File: config.mk
export PLATFORM = asap7
export DESIGN_NAME = mem_bist_master
export DESIGN_NICKNAME = d
export VERILOG_FILES = /design/src/rtl/mem_bist_master.sv
export SDC_FILE = /design/constraint.sdc
export NUM_CORES = 1
export LEC_CHECK = 0
export ABC_CLOCK_PERIOD_IN_PS = 530
export BUFFER_PORTS_ARGS = -buffer_cell BUFx2_ASAP7_75t_R
export CAP_MARGIN = 20
export CELL_PAD_IN_SITES_DETAIL_PLACEMENT = 0
export CELL_PAD_IN_SITES_GLOBAL_PLACEMENT = 2
export CORE_AREA = 2.5 2.5 16.3 16.5
export CORNER = TC
export CTS_CLUSTER_SIZE = 14
export DETAILED_ROUTE_END_ITERATION = 16
export DIE_AREA = 0 0 18.8 19
export PLACE_DENSITY_LB_ADDON = 0.1
export SETUP_SLACK_MARGIN = 20.0
export SYNTH_ARGS = -nofsm -noshare
export SYNTH_HDL_FRONTEND = slang
export SYNTH_SLANG_ARGS = --single-unit
File: constraint.sdc
# times in ps, capacitances in fF
create_clock -name clk -period 530 [get_ports clk]
set_input_delay 79.5 -clock clk [delete_from_list [all_inputs] [get_ports clk]]
set_output_delay 79.5 -clock clk [all_outputs]
set_load 5 [all_outputs]
File: src/rtl/mem_bist_master.sv
// Memory BIST initiator: writes a selectable pattern to every address, reads each one back,
// and reports pass/fail, the failure count and the first failing address/data.
module mem_bist_master #(
  parameter int                ADDR_W  = 4,
  parameter int                DATA_W  = 32,
  parameter int                TIMEOUT = 8,
  parameter logic [DATA_W-1:0] SEED    = '0
) (
  input  logic              clk,
  input  logic              rst,
  input  logic              start,
  input  logic              abort,
  input  logic [1:0]        pat_sel,
  output logic              en,
  output logic              re,
  output logic [ADDR_W-1:0] addr,
  output logic [DATA_W-1:0] data_in,
  input  logic [DATA_W-1:0] data_out,
  input  logic              valid_out,
  output logic              busy,
  output logic              done,
  output logic              pass,
  output logic [ADDR_W:0]   fail_cnt,
  output logic [ADDR_W-1:0] first_fail_addr,
  output logic [DATA_W-1:0] first_fail_data,
  output logic              timeout_err
);

  localparam int                WAIT_W    = (TIMEOUT > 2) ? $clog2(TIMEOUT) : 1;
  localparam logic [ADDR_W-1:0] LAST_ADDR = '1;
  localparam logic [ADDR_W-1:0] ADDR_ONE  = ADDR_W'(1);
  localparam logic [WAIT_W-1:0] WAIT_LAST = WAIT_W'(TIMEOUT - 1);
  localparam logic [WAIT_W-1:0] WAIT_ONE  = WAIT_W'(1);
  localparam logic [ADDR_W:0]   FAIL_ONE  = (ADDR_W + 1)'(1);

  typedef enum logic [2:0] {
    S_IDLE,
    S_WRITE,
    S_RD_REQ,
    S_RD_WAIT,
    S_DONE
  } state_t;

  function automatic logic [DATA_W-1:0] pattern(input logic [1:0]        sel,
                                                input logic [ADDR_W-1:0] a);
    case (sel)
      2'd0:    pattern = '0;
      2'd1:    pattern = '1;
      2'd2:    pattern = a[0] ? {(DATA_W/2){2'b01}} : {(DATA_W/2){2'b10}};
      default: pattern = {{(DATA_W-ADDR_W){1'b0}}, a} ^ SEED;
    endcase
  endfunction

  state_t              state_q;
  logic [1:0]          pat_q;
  logic [ADDR_W-1:0]   cnt_q;
  logic [WAIT_W-1:0]   wait_q;
  logic                en_q;
  logic                re_q;
  logic [ADDR_W-1:0]   addr_q;
  logic [DATA_W-1:0]   data_in_q;
  logic                busy_q;
  logic                done_q;
  logic                pass_q;
  logic [ADDR_W:0]     fail_cnt_q;
  logic [ADDR_W-1:0]   ffa_q;
  logic [DATA_W-1:0]   ffd_q;
  logic                tmo_q;

  logic                rd_resolve_d;
  logic                rd_fail_d;
  logic                rd_tmo_d;
  logic                first_fail_d;
  logic [ADDR_W:0]     fail_cnt_d;
  logic [ADDR_W-1:0]   cnt_inc_d;
  logic [DATA_W-1:0]   next_pat_d;

  // A read resolves either on valid_out or when the wait budget runs out.
  always_comb begin
    rd_resolve_d = 1'b0;
    rd_fail_d    = 1'b0;
    rd_tmo_d     = 1'b0;
    if (state_q == S_RD_WAIT) begin
      if (valid_out) begin
        rd_resolve_d = 1'b1;
        rd_fail_d    = (data_out != pattern(pat_q, cnt_q));
      end else if (wait_q == WAIT_LAST) begin
        rd_resolve_d = 1'b1;
        rd_fail_d    = 1'b1;
        rd_tmo_d     = 1'b1;
      end
    end
    fail_cnt_d   = rd_fail_d ? (fail_cnt_q + FAIL_ONE) : fail_cnt_q;
    first_fail_d = rd_fail_d && (fail_cnt_q == '0);
    cnt_inc_d    = cnt_q + ADDR_ONE;
    next_pat_d   = pattern(pat_q, cnt_inc_d);
  end

  always_ff @(posedge clk or negedge rst) begin
    if (!rst) begin
      state_q    <= S_IDLE;
      pat_q      <= '0;
      cnt_q      <= '0;
      wait_q     <= '0;
      en_q       <= 1'b0;
      re_q       <= 1'b0;
      addr_q     <= '0;
      data_in_q  <= '0;
      busy_q     <= 1'b0;
      done_q     <= 1'b0;
      pass_q     <= 1'b0;
      fail_cnt_q <= '0;
      ffa_q      <= '0;
      ffd_q      <= '0;
      tmo_q      <= 1'b0;
    end else if (abort) begin
      // Results stay frozen so the partial outcome can still be inspected.
      state_q   <= S_IDLE;
      en_q      <= 1'b0;
      re_q      <= 1'b0;
      addr_q    <= '0;
      data_in_q <= '0;
      busy_q    <= 1'b0;
      done_q    <= 1'b0;
      pass_q    <= 1'b0;
    end else begin
      case (state_q)
        S_IDLE, S_DONE: begin
          if (start) begin
            state_q    <= S_WRITE;
            pat_q      <= pat_sel;
            cnt_q      <= '0;
            fail_cnt_q <= '0;
            ffa_q      <= '0;
            ffd_q      <= '0;
            tmo_q      <= 1'b0;
            done_q     <= 1'b0;
            pass_q     <= 1'b0;
            busy_q     <= 1'b1;
            en_q       <= 1'b1;
            re_q       <= 1'b0;
            addr_q     <= '0;
            data_in_q  <= pattern(pat_sel, '0);
          end
        end
        S_WRITE: begin
          if (cnt_q == LAST_ADDR) begin
            state_q   <= S_RD_REQ;
            cnt_q     <= '0;
            re_q      <= 1'b1;
            addr_q    <= '0;
            data_in_q <= '0;
          end else begin
            cnt_q     <= cnt_inc_d;
            addr_q    <= cnt_inc_d;
            data_in_q <= next_pat_d;
          end
        end
        S_RD_REQ: begin
          state_q <= S_RD_WAIT;
          en_q    <= 1'b0;
          re_q    <= 1'b0;
          wait_q  <= '0;
        end
        S_RD_WAIT: begin
          if (rd_resolve_d) begin
            fail_cnt_q <= fail_cnt_d;
            if (first_fail_d) begin
              ffa_q <= cnt_q;
              ffd_q <= rd_tmo_d ? '0 : data_out;
            end
            if (rd_tmo_d) tmo_q <= 1'b1;
            if (cnt_q == LAST_ADDR) begin
              state_q <= S_DONE;
              busy_q  <= 1'b0;
              done_q  <= 1'b1;
              pass_q  <= (fail_cnt_d == '0) && !(tmo_q || rd_tmo_d);
              addr_q  <= '0;
            end else begin
              state_q <= S_RD_REQ;
              cnt_q   <= cnt_inc_d;
              en_q    <= 1'b1;
              re_q    <= 1'b1;
              addr_q  <= cnt_inc_d;
            end
          end else begin
            wait_q <= wait_q + WAIT_ONE;
          end
        end
        default: state_q <= S_IDLE;
      endcase
    end
  end

  assign en              = en_q;
  assign re              = re_q;
  assign addr            = addr_q;
  assign data_in         = data_in_q;
  assign busy            = busy_q;
  assign done            = done_q;
  assign pass            = pass_q;
  assign fail_cnt        = fail_cnt_q;
  assign first_fail_addr = ffa_q;
  assign first_fail_data = ffd_q;
  assign timeout_err     = tmo_q;

endmodule
==> flow_metrics.py, run 1 <==
metrics = {
    "layout": {
        "diodes": 0,
        "finished_layout_cells": 760,
        "sequential_cell_area_um2": 26.2,
        "multi_input_area_um2": 29.0,
        "fillCellCount": 1054,
        "syn2layout_area_growth_pct": 20.0,
        "final_nets": 693,
        "final_layout_size_suffix_gt1_share_pct": 32.5,
        "final_area_um2": 75.7,
    },
    "worst_setup_path": {
        "cp-end-kind": "flop",
        "crit_buf_inv": 2,
        "critical_path.top_delay_family": "simple AND/OR/NAND/NOR gates",
        "critical_path.startpoint_type": "flop",
        "regToRegSetupSlack_ps": 98,
        "reg2reg_to": "first_fail_data[8]",
        "worst_path_largest_cell_delay_ps": 92,
        "path_cells": "INVx1, OR3x1, NAND2x1, AND4x1, AO31x2, BUFx6f, AND3x1, OR2x2",
        "arrival_ps": 478,
        "critical_path.slowest_cell": "DFFASRHQNx1",
        "ff2ff_path_depth": 8,
        "crit-reg2reg-launch": "state_q[2]",
        "critical_path.max_fanout": 28,
        "worstSetupPathType": "flop to flop",
        "cp_data_required_time_ps": 576,
    },
    "grt": {
        "grt_overflow": 0,
        "grt_pass1_wl_um": 2520,
        "first_global_vias": 4447,
        "grt_usage_pct": 5.61,
        "grt_max_degree": 45,
    },
    "pwr": {
        "power_density_nw_per_um2": 4830,
        "sequentialPowerShare_pct": 31.9,
        "clockPowerShare_pct": 28.9,
        "leakage_power_nw": 58.1,
        "power.share.combinational_pct": 39.2,
        "switching_power_mw": 0.159,
        "vdd_drop_max_v": 0.00113,
        "finalPower_mw": 0.365,
        "power.share.switching_pct": 43.4,
        "cell_internal_pwr_mw": 0.207,
    },
    "detailed_routing": {
        "route.m4.wl_um": 156,
        "drt-pass1-iter-count": 4,
        "routedLengthm2_um": 680,
        "drt_iter0_drc": 86,
        "num_vias": 4767,
        "dr_wl_m3_um": 768,
        "ratio_of_routed_vias_to_standard_cells": 6.27,
        "final_antenna_net_count": 0,
        "detail_route.drc_violations": 0,
        "wire_per_inst_um": 2.22,
        "wirelength_um": 1690,
    },
    "sta": {
        "maximum_clock_rate_mhz": 2320,
        "timing.slew.headroom_pct": 35.7,
        "timing.clock.skew_ps": 3.97,
        "timing.final.crit_share_pct": 81.5,
        "worst_slack_ps": 98.3,
        "worst_pin_slew_ps": 206,
        "period_needed_ps": 432,
        "setup_viol": 0,
        "grt_setup_unrepaired": "no",
        "totalNegativeSetupSlack_ps": 0,
        "hold_viol": 0,
        "final_max_slew_viol_count": 0,
    },
    "synth": {
        "synth.yosys.seq_area_share_pct": 41.5,
        "synth.top_cell.area_share_pct": 41.5,
        "yosysTopAreaCell": "DFFASRHQNx1",
        "synth_area_um2": 63.1,
        "synth-main-ff-cell": "DFFASRHQNx1",
        "postSynthCellCount": 496,
        "yosys_warnings": 1,
        "synth.avg_cell_area_um2": 0.127,
        "post_synthesis_async_set_or_reset_flop_share_pct": 100,
        "yosysUniqueCellTypes": 34,
        "yosys_register_bits": 69,
        "synthTopCellsByArea": "DFFASRHQNx1, NOR2x1, AND3x1",
    },
    "die": {
        "initial_utilization_pct": 33.4,
        "design.portCount": 122,
        "chip_height_um": 19,
        "fp.coreArea_um2": 189,
        "dieWidth_um": 18.8,
        "fp.dieArea_um2": 357,
        "fp-row-count": 51,
    },
    "clocking": {
        "cts_tree": "done",
        "clkSinkCount": 69,
        "ctsHoldBuffers": 0,
        "clock_h_tree_levels": 3,
        "resized_cells_post_cts": 0,
        "cts_buffers": 9,
        "cts_max_path_buffers": 2,
        "worst_skew_pair.late_latency_ps": 63,
        "worst_setup_hold_path_clk_slew_ps": 24,
        "ctsRootBufferMaster": "BUFx4",
        "number_of_buffers_added_for_setup_after_cts": 0,
    },
    "worst_hold_path": {
        "hold-path-cell-count": 3,
        "min-delay-start": "data_out[6]",
        "worst_hold_check_path_type": "input port to flop",
        "min_delay_worst_endpoint": "first_fail_data[6]",
    },
    "place": {
        "hpwl_after_dpl_um": 1340,
        "place_area_um2": 74.1,
        "finalWeightedCongestion": 0.542,
        "setup_slack_after_placement_ps": 68.9,
        "number_of_i_o_port_buffers": 121,
        "dp.cells": 745,
    },
    "outcome": {
        "run_status": "finished clean",
    },
    "flow_run": {
        "maxCapViolCount": 0,
    },
}
[layout make-up]
class / count / share of cell area (%)
Tie cell: 69 / 3.99
Tap cell: 102 / 3.93
Multi-Input combinational cell: 298 / 38.2
Clock buffer: 12 / 1.81
Timing Repair Buffer: 128 / 12.6
Sequential cell: 69 / 34.5
Clock inverter: 3 / 0.308
Inverter: 79 / 4.56
[logic make-up (layout without fill, tap and decap cells)]
group / Yosys count / after routing / share of synthesized area, %
other cells: 1 / 69 / 0.0693
xor+xnor: 6 / 6 / 1.52
compound gates: 70 / 70 / 12.1
flops: 69 / 69 / 41.5
simple gates: 222 / 222 / 32.3
buf+inv: 128 / 222 / 12.6
[cells in the mapped netlist (4+ instances only)]
library cell,n
AND3x1,47
NAND2x1,16
NOR2x1,54
OR2x2,40
AND4x1,11
BUFx12f,4
INVx1,79
AND2x2,11
DFFASRHQNx1,69
BUFx2,42
AO21x1,25
OR3x1,17
AOI21x1,9
OR4x1,14
OA21x2,10
OR5x1,5
AO32x1,7
OAI21x1,7
[per-layer routing]
metal  part of all wire (%)  up-vias  GRT usage [%]
M1                        -     1848              -
M2                       40     2612           12.6
M3                       45      234           10.6
M4                      9.2       73           2.20
M5                      4.9        0           2.11
M6                        0        0              0
M7                        0        -              0
[stage by stage]
| stage | hold slack [ps] | utilization, % |
|---|---|---|
| CTS | 48.0 | 40.1 |
| floorplan | 55.2 | - |
| finish | 50.7 | 40.1 |
| global placement | 58.0 | 39.2 |
| detailed placement | 58.8 | 39.2 |
| global route | 46.5 | 40.1 |
[cells in the final DEF, fill, tap and decap left out, types with 2 or more instances in the layout]
master | synthesis | final
INVx1 | 79 | 79
NOR2x1 | 54 | 54
XNOR2x2 | 3 | 3
OR4x1 | 14 | 14
OR3x1 | 17 | 17
BUFx4 | 0 | 9
AND5x1 | 2 | 2
BUFx2 | 42 | 122
AO32x1 | 7 | 7
OAI21x1 | 7 | 7
OAI22x1 | 3 | 3
OA21x2 | 10 | 10
AOI21x1 | 9 | 9
AO221x1 | 3 | 3
NAND3x1 | 2 | 2
TIEHIx1 | 1 | 69
DFFASRHQNx1 | 69 | 69
AND4x1 | 11 | 11
XOR2x2 | 3 | 3
BUFx3 | 1 | 5
AND3x1 | 47 | 47
INVx3 | 0 | 2
OR5x1 | 5 | 5
AO21x1 | 25 | 25
NOR3x1 | 3 | 3
NAND2x1 | 16 | 16
OR2x2 | 40 | 40
BUFx6f | 2 | 2
AND2x2 | 11 | 11
[power by group through the flow]
stage	clock network, mW	logic (mW)	registers [mW]
floorplan	0	0.127	0.113
global placement	0	0.145	0.120
detailed placement	0	0.145	0.120
CTS	0.108	0.145	0.117
global route	0.114	0.151	0.118
finish	0.106	0.143	0.117
[flip-flops by register name, indices dropped and copies added, names as in the netlist]
name,cells
busy,1
done,1
wait_q,3
re,1
addr,4
state_q,3
en,1
cnt_q,4
pass,1
pat_q,2
data_in,6
first_fail_data,32
first_fail_addr,4
fail_cnt,5
timeout_err,1
[worst max path at each step]
stage | startpoint | end | slack (ps) | depth (start not counted)
after CTS | state_q[2] | first_fail_data[9] | 101 | 8
final | state_q[2] | first_fail_data[8] | 98 | 8
after floorplan | data_out[15] | first_fail_data[24] | 112 | 11
after detailed placement | data_out[15] | first_fail_data[17] | 69 | 10
after global routing | state_q[2] | first_fail_data[10] | 82 | 8
after global placement | data_out[15] | first_fail_data[15] | 75 | 10
[tightest hold or removal path: stages]
cell and delay [ps]:
BUFx2 17, AND3x1 14, OR2x2 21
Note: power is estimated with default switching activity, not from simulation.
==> run 2, diff against run 1 <==
--- a/config.mk
+++ b/config.mk
@@ -5,7 +5,7 @@
 export SDC_FILE = /design/constraint.sdc
 export NUM_CORES = 1
 export LEC_CHECK = 0
-export ABC_CLOCK_PERIOD_IN_PS = 530
+export ABC_CLOCK_PERIOD_IN_PS = 420
 export BUFFER_PORTS_ARGS = -buffer_cell BUFx2_ASAP7_75t_R
 export CAP_MARGIN = 20
 export CELL_PAD_IN_SITES_DETAIL_PLACEMENT = 0
==> constraint.sdc (replaced) <==
# times in ps, capacitances in fF
create_clock -name clk -period 420 [get_ports clk]
set_input_delay 63 -clock clk [delete_from_list [all_inputs] [get_ports clk]]
set_output_delay 63 -clock clk [all_outputs]
set_load 5 [all_outputs]
==> run 2 against run 1 <==
Design area is 1.7% higher. Die area is the same. Critical path depth is 1 higher. Final cell count is 1.6% higher. Clock skew is 0.23 ps higher. Register-to-register slack worse by 62 ps. Clock power grew 35%. Critical path type unchanged. Largest cell class unchanged.
==> flow_metrics.py, run 2 (synthesized netlist as in run 1, its figures left out) <==
metrics = {
    "worst_setup_path": {
        "arrival_ps": 430,
        "regToRegSetupSlack_ps": 36,
        "cp_data_required_time_ps": 466,
        "reg2reg_to": "first_fail_data[31]",
        "worstSetupPathType": "flop to flop",
        "ff2ff_path_depth": 9,
        "crit-reg2reg-launch": "pat_q[1]",
        "critical_path.max_fanout": 14,
        "cp-end-kind": "flop",
        "critical_path.startpoint_type": "flop",
    },
    "sta": {
        "worst_pin_slew_ps": 233,
        "setup_viol": 0,
        "timing.final.crit_share_pct": 91.4,
        "maximum_clock_rate_mhz": 2600,
        "timing.slew.headroom_pct": 27.2,
        "totalNegativeSetupSlack_ps": 0,
        "grt_setup_unrepaired": "no",
        "timing.clock.skew_ps": 4.20,
        "final_max_slew_viol_count": 0,
        "period_needed_ps": 384,
        "final.hold.worst_slack_ps": 35.5,
        "hold_viol": 0,
    },
    "layout": {
        "syn2layout_area_growth_pct": 22.0,
        "final_layout_size_suffix_gt1_share_pct": 33.7,
        "largest_register_ff_count": 32,
        "most-common-layout-cells": "BUFx2, INVx1, DFFASRHQNx1, TIEHIx1, NOR2x1",
        "diodes": 0,
        "mostFrequentLayoutCell": "BUFx2",
        "final_nets": 705,
    },
    "worst_hold_path": {
        "min-delay-start": "pat_sel[1]",
        "worst_hold_check_path_type": "input port to flop",
        "hold-path-cell-count": 3,
        "min_delay_worst_endpoint": "data_in[0]",
    },
    "clocking": {
        "clkSinkCount": 69,
        "cts_tree": "done",
        "worst_skew_pair.late_latency_ps": 63,
        "resized_cells_post_cts": 0,
        "clock_h_tree_levels": 3,
        "cts_buffers": 9,
        "cts_max_path_buffers": 2,
        "ctsRootBufferMaster": "BUFx4",
        "worst_setup_hold_path_clk_slew_ps": 21,
    },
    "detailed_routing": {
        "wire_per_inst_um": 2.21,
        "drt_iter0_drc": 99,
        "wirelength_um": 1710,
        "num_vias": 4867,
        "drt-pass1-iter-count": 3,
        "ratio_of_routed_vias_to_standard_cells": 6.30,
        "detail_route.drc_violations": 0,
        "final_antenna_net_count": 0,
    },
    "place": {
        "number_of_i_o_port_buffers": 121,
        "hpwl_after_dpl_um": 1360,
        "finalWeightedCongestion": 0.539,
    },
    "grt": {
        "grt_pass1_wl_um": 2540,
        "grt_max_degree": 70,
        "first_global_vias": 4497,
        "grt_usage_pct": 5.67,
        "grt_overflow": 0,
    },
    "flow_run": {
        "maxCapViolCount": 0,
    },
    "pwr": {
        "leakage_power_nw": 60.2,
        "power_density_nw_per_um2": 6190,
        "vdd_drop_max_v": 0.00169,
    },
    "die": {
        "dieWidth_um": 18.8,
        "initial_utilization_pct": 33.4,
        "fp.dieArea_um2": 357,
        "fp-row-count": 51,
        "design.portCount": 122,
        "chip_height_um": 19,
        "fp.coreArea_um2": 189,
    },
    "outcome": {
        "run_status": "finished clean",
    },
}
-- run 2: cell count changes in the layout (fill, tap and decap cells not counted), sizes merged --
cell / change
BUF: +15
INV: -3
-- run 2: worst max-delay path by stage --
stage | start | depth (start not counted) | to | slack [ps]
final | pat_q[1] | 9 | first_fail_data[31] | 36
after global routing | pat_q[1] | 9 | first_fail_data[10] | 21
after CTS | pat_q[1] | 9 | first_fail_data[3] | 24
after detailed placement | data_out[9] | 10 | first_fail_data[3] | 6
after global placement | data_out[9] | 10 | first_fail_data[31] | 9
after floorplan | data_out[15] | 11 | first_fail_data[10] | 21
-- run 2: through the flow --
step	instances	total power [mW]	utilization, %	instance area (um^2)	worst slack, ps
after floorplan	564	0.303	-	66.2	21.5
after global placement	754	0.337	39.7	75.0	9.42
after detailed placement	754	0.337	39.7	75.0	5.88
after CTS	769	0.481	40.6	76.7	23.7
after global routing	772	0.498	40.8	77.0	21.4
final	772	0.477	40.8	77.0	36.1
-- run 2: where the power goes --
part | switching [mW] | internal [mW] | leakage [nW]
combinational | 0.117 | 0.0711 | 47.9
sequential | 0.0132 | 0.133 | 10.2
clock | 0.0664 | 0.0767 | 2.23
total | 0.196 | 0.281 | 60.2
-- run 2: final cells by class --
type	count	area, um^2
Tap cell	102	2.97
Fill cell	1066	112
Sequential cell	69	26.2
Timing Repair Buffer	140	10.7
Multi-Input combinational cell	298	29.0
Clock buffer	15	1.79
Inverter	79	3.46
Tie cell	69	3.02
-- run 2: critical path, cell delays in order (launching register included) --
cell,delay [ps]
DFFASRHQNx1,83
INVx1,35
AO21x1,27
XNOR2x2,35
OR3x1,29
OR5x1,55
AO31x2,30
BUFx3,34
NOR2x1,14
OR2x2,21
-- run 2: metal layers --
layer  vias to the layer above  routed length (um)  GRT usage, %
M6                           0                   0             0
M5                           0                  76          1.84
M7                           -                   0             0
M4                          78                 175          2.64
M2                        2653                 658          12.2
M3                         264                 796          11.0
M1                        1872                   -             -
-- run 2: timing repair --
item / in CTS / in global routing
endpoints found under the hold margin: 0 / 0
setup buffers: 0 / 3
endpoints found under the setup margin: 0 / 36
hold buffers: 0 / 0
==> run 3, diff against run 2 <==
--- a/config.mk
+++ b/config.mk
@@ -6,7 +6,7 @@
 export NUM_CORES = 1
 export LEC_CHECK = 0
 export ABC_CLOCK_PERIOD_IN_PS = 420
-export BUFFER_PORTS_ARGS = -buffer_cell BUFx2_ASAP7_75t_R
+export BUFFER_PORTS_ARGS = -buffer_cell BUFx3_ASAP7_75t_R
 export CAP_MARGIN = 20
 export CELL_PAD_IN_SITES_DETAIL_PLACEMENT = 0
 export CELL_PAD_IN_SITES_GLOBAL_PLACEMENT = 2
@@ -20,3 +20,4 @@
 export SYNTH_ARGS = -nofsm -noshare
 export SYNTH_HDL_FRONTEND = slang
 export SYNTH_SLANG_ARGS = --single-unit
+export TNS_END_PERCENT = 30
==> run 3 against run 2 <==
Die area unchanged. Clock power hardly changed. Register-to-register slack gained 8 ps. First-iteration DRC count decreased by 58%. Flip-flop and latch count unchanged. Critical path depth unchanged. Largest power group unchanged.
==> flow_metrics.py, run 3 (synthesized netlist as in run 1, its figures left out) <==
metrics = {
    "outcome": {
        "run_status": "finished clean",
    },
    "layout": {
        "final_layout_size_suffix_gt1_share_pct": 33.2,
        "fillCellCount": 1057,
        "most-common-layout-cells": "BUFx3, INVx1, DFFASRHQNx1, TIEHIx1, NOR2x1",
        "finished_layout_cells": 767,
        "syn2layout_area_growth_pct": 24.1,
        "largest_register_ff_count": 32,
        "diodes": 0,
        "final_nets": 699,
        "mostFrequentLayoutCell": "BUFx3",
    },
    "pwr": {
        "power_density_nw_per_um2": 6210,
        "vdd_drop_max_v": 0.00185,
        "finalPower_mw": 0.487,
        "leakage_power_nw": 65.9,
    },
    "sta": {
        "grt_setup_unrepaired": "no",
        "period_needed_ps": 376,
        "maximum_clock_rate_mhz": 2660,
        "timing.final.crit_share_pct": 89.6,
        "totalNegativeSetupSlack_ps": 0,
        "setup_viol": 0,
        "hold_viol": 0,
        "final_max_slew_viol_count": 0,
        "timing.slew.headroom_pct": 26.4,
        "worst_pin_slew_ps": 235,
        "worst_slack_ps": 43.7,
        "timing.clock.skew_ps": 4.93,
    },
    "grt": {
        "first_global_vias": 4549,
        "grt_max_degree": 70,
        "grt_pass1_wl_um": 2560,
        "grt-busiest-layer": "M2",
        "grt_usage_pct": 5.69,
        "grt_overflow": 0,
        "grtUsagem3_pct": 11.0,
        "global_route.usage.m4_pct": 2.21,
        "use_m2_pct": 12.4,
    },
    "clocking": {
        "ctsHoldBuffers": 0,
        "cts_max_path_buffers": 2,
        "clkSinkCount": 69,
        "ctsRootBufferMaster": "BUFx4",
        "number_of_buffers_added_for_setup_after_cts": 0,
        "worst_skew_pair.late_latency_ps": 64,
        "worst_setup_hold_path_clk_slew_ps": 23,
        "cts_buffers": 9,
        "resized_cells_post_cts": 0,
        "clock_h_tree_levels": 3,
        "cts_tree": "done",
    },
    "worst_setup_path": {
        "arrival_ps": 422,
        "critical_path.slowest_cell": "DFFASRHQNx1",
        "critical_path.startpoint_type": "flop",
        "crit_buf_inv": 2,
        "cp_data_required_time_ps": 466,
        "cp-end-kind": "flop",
        "worstSetupPathType": "flop to flop",
        "ff2ff_path_depth": 9,
        "path_cells": "INVx1, OR3x1, OA21x2, AO221x1, OR5x1, AO31x2, BUFx6f, NOR2x1, OR2x2",
        "regToRegSetupSlack_ps": 44,
        "worst_path_largest_cell_delay_ps": 74,
        "critical_path.max_fanout": 28,
        "timing.critical_path.depth": 9,
        "critical_path.top_delay_family": "simple AND/OR/NAND/NOR gates",
    },
    "detailed_routing": {
        "wire_per_inst_um": 2.24,
        "detail_route.drc_violations": 0,
        "routedLengthm2_um": 679,
        "final_antenna_net_count": 0,
        "wirelength_um": 1720,
        "drt-pass1-iter-count": 4,
        "dr_wl_m3_um": 800,
        "num_vias": 4825,
        "drt_iter0_drc": 42,
        "ratio_of_routed_vias_to_standard_cells": 6.29,
        "route.m4.wl_um": 152,
    },
    "flow_run": {
        "maxCapViolCount": 0,
    },
    "die": {
        "fp-row-count": 51,
        "initial_utilization_pct": 33.4,
        "chip_height_um": 19,
        "design.portCount": 122,
        "dieWidth_um": 18.8,
        "fp.coreArea_um2": 189,
        "fp.dieArea_um2": 357,
    },
    "place": {
        "setup_slack_after_placement_ps": 7.73,
        "dp.cells": 750,
        "number_of_i_o_port_buffers": 121,
        "hpwl_after_dpl_um": 1360,
        "finalWeightedCongestion": 0.532,
    },
    "worst_hold_path": {
        "hold-path-cell-count": 2,
        "worst_hold_check_path_type": "input port to flop",
    },
}
## run 3: changes by cell type in the layout (fill, tap and decap cells not counted)
cell / previous run / this run
INVx4: 0 / 1
BUFx3: 16 / 130
INVx3: 0 / 1
BUFx10: 1 / 2
BUFx6f: 3 / 4
BUFx2: 123 / 2
BUFx8: 3 / 1
## run 3: path summary, 6_finish.rpt
path / to / start
worst max-delay path: first_fail_data[18] / cnt_q[0]
worst min-delay path: addr[3] / abort
worst max register to register: first_fail_data[18] / cnt_q[0]
worst min register to register: data_in[29] / data_in[29]
max in group asynchronous: data_in[30] / rst
min in group asynchronous: first_fail_data[29] / rst
## run 3: through the flow
step | util [%] | instance area (um^2) | hold WS [ps]
floorplan | - | 66.2 | 41.8
global placement | 40.4 | 76.4 | 57.7
detailed placement | 40.4 | 76.4 | 58.0
CTS | 41.4 | 78.2 | 23.3
global route | 41.5 | 78.3 | 23.7
finish | 41.5 | 78.3 | 25.6
## run 3: final cells by class
cell class	count	area [um^2]	area share [%]
clock buffer	14	1.65	2.10
clock inverter	2	0.160	0.205
inverter	79	3.46	4.41
multi-input combinational	298	29.0	37.0
sequential	69	26.2	33.4
tap	102	2.97	3.80
tie	69	3.02	3.85
timing repair buffer	134	12.0	15.3
## run 3: where the power goes
part / leakage [nW] / internal (mW) / switching [mW]
registers: 10.2 / 0.133 / 0.0115
logic: 53.5 / 0.0794 / 0.119
clock network: 2.24 / 0.0729 / 0.0711
total: 65.9 / 0.285 / 0.201
## run 3: metal layers
| metal | part of all wire [%] | vias up |
|---|---|---|
| M7 | 0 | - |
| M3 | 47 | 245 |
| M6 | 0 | 0 |
| M5 | 4.8 | 0 |
| M1 | - | 1861 |
| M4 | 8.9 | 81 |
| M2 | 40 | 2638 |
